## config.mk

```make
export PLATFORM = asap7
export DESIGN_NAME = pulse_cdc_multi
export DESIGN_NICKNAME = d
export VERILOG_FILES = /design/src/rtl/pulse_cdc_pkg.sv /design/src/rtl/pulse_cdc_ch.sv /design/src/rtl/pulse_cdc_multi.sv
export SDC_FILE = /design/constraint.sdc
export NUM_CORES = 1
export LEC_CHECK = 0
export BUFFER_PORTS_ARGS = -buffer_cell BUFx2_ASAP7_75t_R
export CAP_MARGIN = 20
export CORE_MARGIN = 1
export CORE_UTILIZATION = 46
export CORNER = BC
export DETAILED_ROUTE_END_ITERATION = 16
export PLACE_DENSITY = 0.84
export SLEW_MARGIN = 20
export SYNTH_ARGS = -nofsm -noshare
export SYNTH_HDL_FRONTEND = slang
export SYNTH_SLANG_ARGS = --single-unit
```

## constraint.sdc

```tcl
# times in ps, capacitances in fF
create_clock -name clk -period 90 [get_ports clk]
set_input_delay 9 -clock clk [delete_from_list [all_inputs] [get_ports clk]]
set_output_delay 9 -clock clk [all_outputs]
set_load 1 [all_outputs]
```

## src/rtl/pulse_cdc_pkg.sv

```systemverilog
// Shared constants and helpers for the multi-channel pulse CDC.
// Edge-mode encodings and the counter-width calculation used by each channel.
package pulse_cdc_pkg;

    localparam logic [1:0] EDGE_ANY  = 2'd0;
    localparam logic [1:0] EDGE_RISE = 2'd1;
    localparam logic [1:0] EDGE_FALL = 2'd2;

    function automatic int clog2(input int value);
        int result;
        result = 0;
        for (int v = value - 1; v > 0; v = v >> 1) begin
            result = result + 1;
        end
        return result;
    endfunction

    // A zero-length filter still needs a one-bit counter so the port widths stay legal
    function automatic int cnt_width(input int filter_cnt);
        return (clog2(filter_cnt + 1) < 1) ? 1 : clog2(filter_cnt + 1);
    endfunction

endpackage

```

## src/rtl/pulse_cdc_ch.sv

```systemverilog
// One event channel: synchroniser chain, stability filter, edge qualifier,
// sticky pending flag and overrun flag.
module pulse_cdc_ch
    import pulse_cdc_pkg::*;
#(
    parameter int NUM_STAGES = 2,
    parameter int FILTER_CNT = 0,
    parameter int EDGE_MODE  = 0
) (
    input  logic clk,
    input  logic reset,
    input  logic data_in,
    input  logic ch_en,
    input  logic evt_ack,
    input  logic ovr_clr,
    output logic sync_level,
    output logic sync_pulse,
    output logic evt_pend,
    output logic overrun
);

    localparam int            CW      = cnt_width(FILTER_CNT);
    localparam logic [CW-1:0] CNT_MAX = CW'(FILTER_CNT);
    localparam logic [1:0]    MODE    = (EDGE_MODE == 1) ? EDGE_RISE :
                                        (EDGE_MODE == 2) ? EDGE_FALL : EDGE_ANY;

    (* syn_preserve = 1 *) logic [NUM_STAGES-1:0] sff;
    logic [CW-1:0] cnt;
    logic          sync_in;
    logic          chg;
    logic          edge_ok;
    logic          qual;

    // Pure flop-to-flop chain so the metastability window sees no logic
    always_ff @(posedge clk) begin
        if (reset) begin
            sff <= '0;
        end else begin
            sff <= {sff[NUM_STAGES-2:0], data_in};
        end
    end

    assign sync_in = sff[NUM_STAGES-1];
    assign chg     = (sync_in != sync_level) && (cnt == CNT_MAX);

    always_comb begin
        edge_ok = 1'b1;
        case (MODE)
            EDGE_RISE: edge_ok = sync_in;
            EDGE_FALL: edge_ok = ~sync_in;
            default:   edge_ok = 1'b1;
        endcase
    end

    assign qual = ch_en & chg & edge_ok;

    // A level is accepted only after it has disagreed with the filtered level FILTER_CNT+1 times in a row
    always_ff @(posedge clk) begin
        if (reset) begin
            sync_level <= 1'b0;
            cnt        <= '0;
        end else if (sync_in == sync_level) begin
            cnt <= '0;
        end else if (cnt == CNT_MAX) begin
            sync_level <= sync_in;
            cnt        <= '0;
        end else begin
            cnt <= cnt + CW'(1);
        end
    end

    // Setting wins over clearing for both sticky flags
    always_ff @(posedge clk) begin
        if (reset) begin
            sync_pulse <= 1'b0;
            evt_pend   <= 1'b0;
            overrun    <= 1'b0;
        end else begin
            sync_pulse <= qual;
            evt_pend   <= sync_pulse | (evt_pend & ~evt_ack);
            overrun    <= (sync_pulse & evt_pend & ~evt_ack) | (overrun & ~ovr_clr);
        end
    end

endmodule

```

## src/rtl/pulse_cdc_multi.sv

```systemverilog
// Destination-side multi-channel event synchroniser: NUM_CH independent
// pulse_cdc_ch instances with no interaction between channels.
module pulse_cdc_multi
    import pulse_cdc_pkg::*;
#(
    parameter int NUM_CH     = 4,
    parameter int NUM_STAGES = 2,
    parameter int FILTER_CNT = 0,
    parameter int EDGE_MODE  = 0
) (
    input  logic              clk,
    input  logic              reset,
    input  logic [NUM_CH-1:0] data_in,
    input  logic [NUM_CH-1:0] ch_en,
    input  logic [NUM_CH-1:0] evt_ack,
    input  logic [NUM_CH-1:0] ovr_clr,
    output logic [NUM_CH-1:0] sync_level,
    output logic [NUM_CH-1:0] sync_pulse,
    output logic [NUM_CH-1:0] evt_pend,
    output logic [NUM_CH-1:0] overrun
);

    for (genvar i = 0; i < NUM_CH; i++) begin : g_ch
        pulse_cdc_ch #(
            .NUM_STAGES (NUM_STAGES),
            .FILTER_CNT (FILTER_CNT),
            .EDGE_MODE  (EDGE_MODE)
        ) u_ch (
            .clk        (clk),
            .reset      (reset),
            .data_in    (data_in[i]),
            .ch_en      (ch_en[i]),
            .evt_ack    (evt_ack[i]),
            .ovr_clr    (ovr_clr[i]),
            .sync_level (sync_level[i]),
            .sync_pulse (sync_pulse[i]),
            .evt_pend   (evt_pend[i]),
            .overrun    (overrun[i])
        );
    end

endmodule

```

==> out/metrics.yaml, run 1 <==
nets: 203
cp-start-kind: "register"
syn_inst: 109
power.density_mw_per_mm2: 36300
start_util: 0.491
grt-ovfl-total: 0
avgSynthCellArea_um2: 0.138
die_w_um: 7.72
p_seq_frac: 0.622
slew_violations: 0
cp-end-kind: "output pin"
dieArea_um2: 59.6
combPwrFrac: 0.156
violations: "negative setup slack"
drt_iter0_drc: 19
max_freq_mhz: 8190
fill_cells: 152
setup_slack_ps: -32.1
synthDistinctLibCells: 16
synth.top_cell.area_share: 0.543
cts_buffers: 3
grt_pass1_vias: 1158
hp-class: "primary input to register"
grt_start_max_net_pins: 15
swShare: 0.229
cts.root.buffer_cell: "BUFx2"
die_y_um: 7.72
ant_nets: 0
drt-pass1-iter-count: 2
cts_buffer_depth: 2
clock_latency_ps: 36
hold_ws_ps: 4.44
finClkSkew_ps: 2.67
power_uw: 789
dpl_worst_slack_ps: -20.2
drcViolationCount: 0
vias: 1034
clkSlewWorstSetupHoldPaths_ps: 31
grt_first_pass_wirelength_um: 468
cp.arrival_ps: 113
ys_seq_area_frac: 0.543
drive_gt1_frac: 0.590
htree_levels: 1
num_antenna_cells: 0
numPortBuffers: 33
wire_per_inst_um: 1.19
synth.top_cells.by_area: "DFFHQNx1 54%, BUFx2 7.8%, INVx1 4.9%, NAND2x1 4.7%, NOR2x1 4.7%"
setup_viol: 27
area_growth_pct: 44.6
outcome: "finished with violations"
yosysWarnings: 1
ios: 34
cts_sinks: 28
clkPwrFrac: 0.222
fp-row-count: 20
vias_per_cell: 4.64
timing_hold_violations_final: 0
tightest_slew_ps: 55.3
gp_congestion: 0.468
crit_required_ps: 81
hpwl_um: 167
leakagePower_nw: 13.9
max-vdd-ir-drop_mv: 17.6
core_um2: 30.6
drv_cap: 0
crit_type: "register to output pin"
synth_area_um2: 15.0
intPower_uw: 608
cts_tree: "done"
synth_top_area_cell: "DFFHQNx1"
crit_path_max_fanout: 2
p_switching_uw: 181
synth_seq_cells: 28
period_minus_slack_ps: 122
maxSlewHeadroom: 0.827
grt_usage: 0.0610
period_share: 1.36
wl_um: 265
rsz0062_at_grt: "yes"
logic make-up after synthesis:
| family | share of synthesized area |
|---|---|
| buffers and inverters | 0.160 |
| AND/OR/NAND/NOR | 0.194 |
| flip-flops | 0.543 |
| AO/OA/AOI/OAI | 0.0581 |
| XOR/XNOR | 0.0426 |
| other | 0.00291 |
cell usage after synthesis:
| master | n |
|---|---|
| BUFx12f | 1 |
| BUFx3 | 1 |
| DFFHQNx1 | 28 |
| OR4x1 | 4 |
| OA21x2 | 4 |
| OR3x1 | 4 |
| NOR2x1 | 8 |
| OA211x2 | 4 |
| AND4x1 | 4 |
| INVx1 | 17 |
| BUFx6f | 1 |
| XOR2x2 | 4 |
| NAND2x1 | 8 |
| AND2x2 | 4 |
| BUFx2 | 16 |
| TIELOx1 | 1 |
sequential cells by signal (all words and copies together) (netlist names):
signal                flops
g_ch.u_ch.sff             8
g_ch.u_ch.sync_level      4
g_ch.u_ch.sync_pulse      4
g_ch.u_ch.cnt             4
g_ch.u_ch.evt_pend        4
g_ch.u_ch.overrun         4
timing repair:
| action | CTS | global route |
|---|---|---|
| pin swaps | 14 | 1 |
| gates resized for setup | 18 | 0 |
| endpoints found under the setup margin | 25 | 31 |
| setup buffers | 8 | 0 |
| endpoints found under the hold margin | 16 | 4 |
| hold buffers | 33 | 4 |
routing by layer:
layer | vias to the layer above | GRT usage | wire, um
M7 | - | 0 | 0
M6 | 0 | 0 | 0
M5 | 0 | 0.0236 | 11
M4 | 13 | 0.0245 | 27
M3 | 48 | 0.137 | 133
M2 | 507 | 0.111 | 92
M1 | 466 | - | -
power groups by stage:
| stage | clock network [mW] | logic [mW] | registers [mW] |
|---|---|---|---|
| global route | 0.191 | 0.129 | 0.492 |
| floorplan | 0 | 0.0539 | 0.508 |
| detailed placement | 0 | 0.0759 | 0.509 |
| CTS | 0.178 | 0.118 | 0.491 |
| global placement | 0 | 0.0750 | 0.508 |
| finish | 0.175 | 0.123 | 0.491 |
layout by cell type, fill, tap and decap left out:
| cell type | netlist | routed |
|---|---|---|
| AND2x2 | 4 | 4 |
| AND4x1 | 4 | 4 |
| BUFx2 | 16 | 57 |
| BUFx3 | 1 | 33 |
| DFFHQNx1 | 28 | 28 |
| INVx1 | 17 | 15 |
| INVx2 | 0 | 2 |
| NAND2x1 | 8 | 8 |
| NOR2x1 | 8 | 8 |
| OA211x2 | 4 | 4 |
| OA21x2 | 4 | 4 |
| OR3x1 | 4 | 4 |
| OR4x1 | 4 | 4 |
| TIELOx1 | 1 | 4 |
| XOR2x2 | 4 | 4 |
cell type report:
type	count	area [um2]	share of cell area
inverters	17	0.773	0.0355
tie cells	4	0.175	0.00804
flip-flops and latches	28	8.16	0.375
well taps	40	1.17	0.0536
multi-input cells	44	4.43	0.204
clock buffers	3	0.219	0.0101
repair buffers	87	6.82	0.314
path summary, 6_finish.rpt:
path         slack, ps                    start                       to  depth (start not counted)
max                -32  g_ch[1].u_ch.sync_pulse            sync_pulse[1]                          3
min                  4                 ch_en[1]  g_ch[1].u_ch.sync_pulse                          4
max reg2reg        -21  g_ch[3].u_ch.sync_level  g_ch[3].u_ch.sync_pulse                          3
min reg2reg         34      g_ch[3].u_ch.sff[0]      g_ch[3].u_ch.sff[1]                          1
per-stage QoR:
stage          cells  TNS, ps  utilization  cell area [um2]
5_1_grt          223     -609        0.710             21.8
3_5_place_dp     175     -186        0.584             17.9
3_3_place_gp     175     -157        0.584             17.9
6_report         223     -484        0.710             21.8
2_1_floorplan    112    -42.6            -             15.2
4_1_cts          219     -484        0.701             21.5
critical path, cell delays in order (launching register included):
cell      delay, ps
DFFHQNx1         44
BUFx3            16
INVx2             5
BUFx3            12
Note: power is estimated with default switching activity, not from simulation.
==> inputs of run 2 (changes only) <==
--- a/config.mk
+++ b/config.mk
@@ -7,11 +7,13 @@
 export LEC_CHECK = 0
 export BUFFER_PORTS_ARGS = -buffer_cell BUFx2_ASAP7_75t_R
 export CAP_MARGIN = 20
+export CORE_ASPECT_RATIO = 0.7
 export CORE_MARGIN = 1
-export CORE_UTILIZATION = 46
+export CORE_UTILIZATION = 55
 export CORNER = BC
+export CTS_CLUSTER_SIZE = 10
 export DETAILED_ROUTE_END_ITERATION = 16
-export PLACE_DENSITY = 0.84
+export PLACE_DENSITY = 0.93
 export SLEW_MARGIN = 20
 export SYNTH_ARGS = -nofsm -noshare
 export SYNTH_HDL_FRONTEND = slang
==> constraint.sdc (replaced) <==
# times in ps, capacitances in fF
create_clock -name clk -period 160 [get_ports clk]
set_input_delay 16 -clock clk [delete_from_list [all_inputs] [get_ports clk]]
set_output_delay 16 -clock clk [all_outputs]
set_load 1 [all_outputs]
==> run 2 against run 1 <==
Net effect:
- die area is 12% lower
- non-clock buffer count decreased by 22
- via count fell by 8.4%
- setup slack better by 67 ps
- the run now ends clean
==> out/metrics.yaml, run 2 (synthesis gave the netlist of run 1 again) <==
outcome: "finished clean"
power.density_mw_per_mm2: 22800
setup_viol: 0
wl_um: 224
crit_path_max_fanout: 2
clock_latency_ps: 37
vias_per_cell: 4.93
vias: 947
cts_tree: "done"
htree_levels: 1
hp-class: "primary input to register"
fp-row-count: 15
cts_buffers: 3
leakagePower_nw: 11.5
rsz0062_at_grt: "no"
numPortBuffers: 33
largest_reg_flops: 8
timing_hold_violations_final: 0
grt-ovfl-total: 0
period_minus_slack_ps: 125
cts_resized: 0
postCtsHoldBufs: 31
die_w_um: 8.25
drv_cap: 0
ios: 34
cp-end-kind: "output pin"
dieArea_um2: 52.6
grt_first_pass_wirelength_um: 374
rr_worst_depth: 2
gp_congestion: 0.497
clkPwrFrac: 0.261
cts_buffer_depth: 2
final_common_cell: "BUFx2"
area_growth_pct: 29.5
drive_gt1_frac: 0.525
clkSlewWorstSetupHoldPaths_ps: 32
drt-pass1-iter-count: 2
postCtsSetupBuffers: 0
min_path_cells: 4
cts.root.buffer_cell: "BUFx2"
die_y_um: 6.38
start_util: 0.598
wire_per_inst_um: 1.17
max_freq_mhz: 8010
swShare: 0.226
ant_nets: 0
tightest_slew_ps: 55.4
hpwl_um: 164
wl_m4_um: 24
place_inst: 157
cp.arrival_ps: 109
maxSlewHeadroom: 0.827
slew_violations: 0
setup_slack_ps: 35.1
intPower_uw: 344
finClkSkew_ps: 3.32
p_switching_uw: 101
nets: 181
place_area_um2: 16.9
finalInstanceArea_um2: 19.5
fill_cells: 119
register_area_um2: 8.16
totalNegativeSetupSlack_ps: 0
num_antenna_cells: 0
drt_iter0_drc: 10
p_seq_frac: 0.623
wl_m2_um: 86
grt_usage: 0.0559
crit_required_ps: 144
drcViolationCount: 0
dpl_worst_slack_ps: 39.8
cts_sinks: 28
combPwrFrac: 0.116
top_register: "g_ch.u_ch.sff"
layout_common_cells: "67 x BUFx2, 28 x DFFHQNx1, 17 x INVx1, 8 x NOR2x1, 8 x NAND2x1"
crit_type: "register to output pin"
grt_start_max_net_pins: 16
grt_pass1_vias: 987
period_share: 0.781
cp-start-kind: "register"
multiInputGateArea_um2: 4.43
max-vdd-ir-drop_mv: 5.63
core_um2: 25.2
layoutNonFillerInstCount: 192
wl_m3_um: 103
==> run 2: cell types whose count changed in the layout (fill, tap and decap cells not counted), sizes merged <==
cell  previous run  this run
BUF             90        69
==> run 2: area by class of cell <==
class	instances	area share
sequential	28	0.419
timing repair buffer	65	0.244
multi-input combinational	44	0.228
tap	30	0.0449
inverter	17	0.0382
clock buffer	4	0.0172
tie	4	0.00898
==> run 2: critical path, cell delays in order, from the launching register on <==
cell and delay [ps]:
DFFHQNx1 45, INVx1 12, BUFx2 15
==> run 2: worst paths after layout <==
path	slack, ps	from	to
worst max-delay path	35	g_ch[2].u_ch.sync_level	sync_level[2]
worst min-delay path	7	evt_ack[1]	g_ch[1].u_ch.evt_pend
worst max register to register	56	g_ch[3].u_ch.sff[1]	g_ch[3].u_ch.sync_pulse
worst min register to register	32	g_ch[2].u_ch.sff[0]	g_ch[2].u_ch.sff[1]
==> run 2: power groups by stage <==
stage	logic [mW]	registers (mW)	clock network [mW]
detailed placement	0.0382	0.286	0
global placement	0.0375	0.286	0
finish	0.0515	0.277	0.116
floorplan	0.0303	0.286	0
global route	0.0536	0.277	0.124
CTS	0.0515	0.277	0.117
==> run 2: layer usage <==
metal,vias to the layer above,global-route usage,share of wire
M3,48,0.116,0.46
M1,423,-,-
M7,-,0,0
M6,0,0,0
M4,14,0.0381,0.11
M2,462,0.101,0.38
M5,0,0.0199,0.045
==> run 2: metrics by stage <==
stage                util  power [mW]  hold WS [ps]
floorplan               -       0.316          16.7
global placement    0.671       0.324          29.1
detailed placement  0.671       0.325          29.1
CTS                 0.774       0.445          7.42
global route        0.774       0.455          6.08
finish              0.774       0.444          7.17
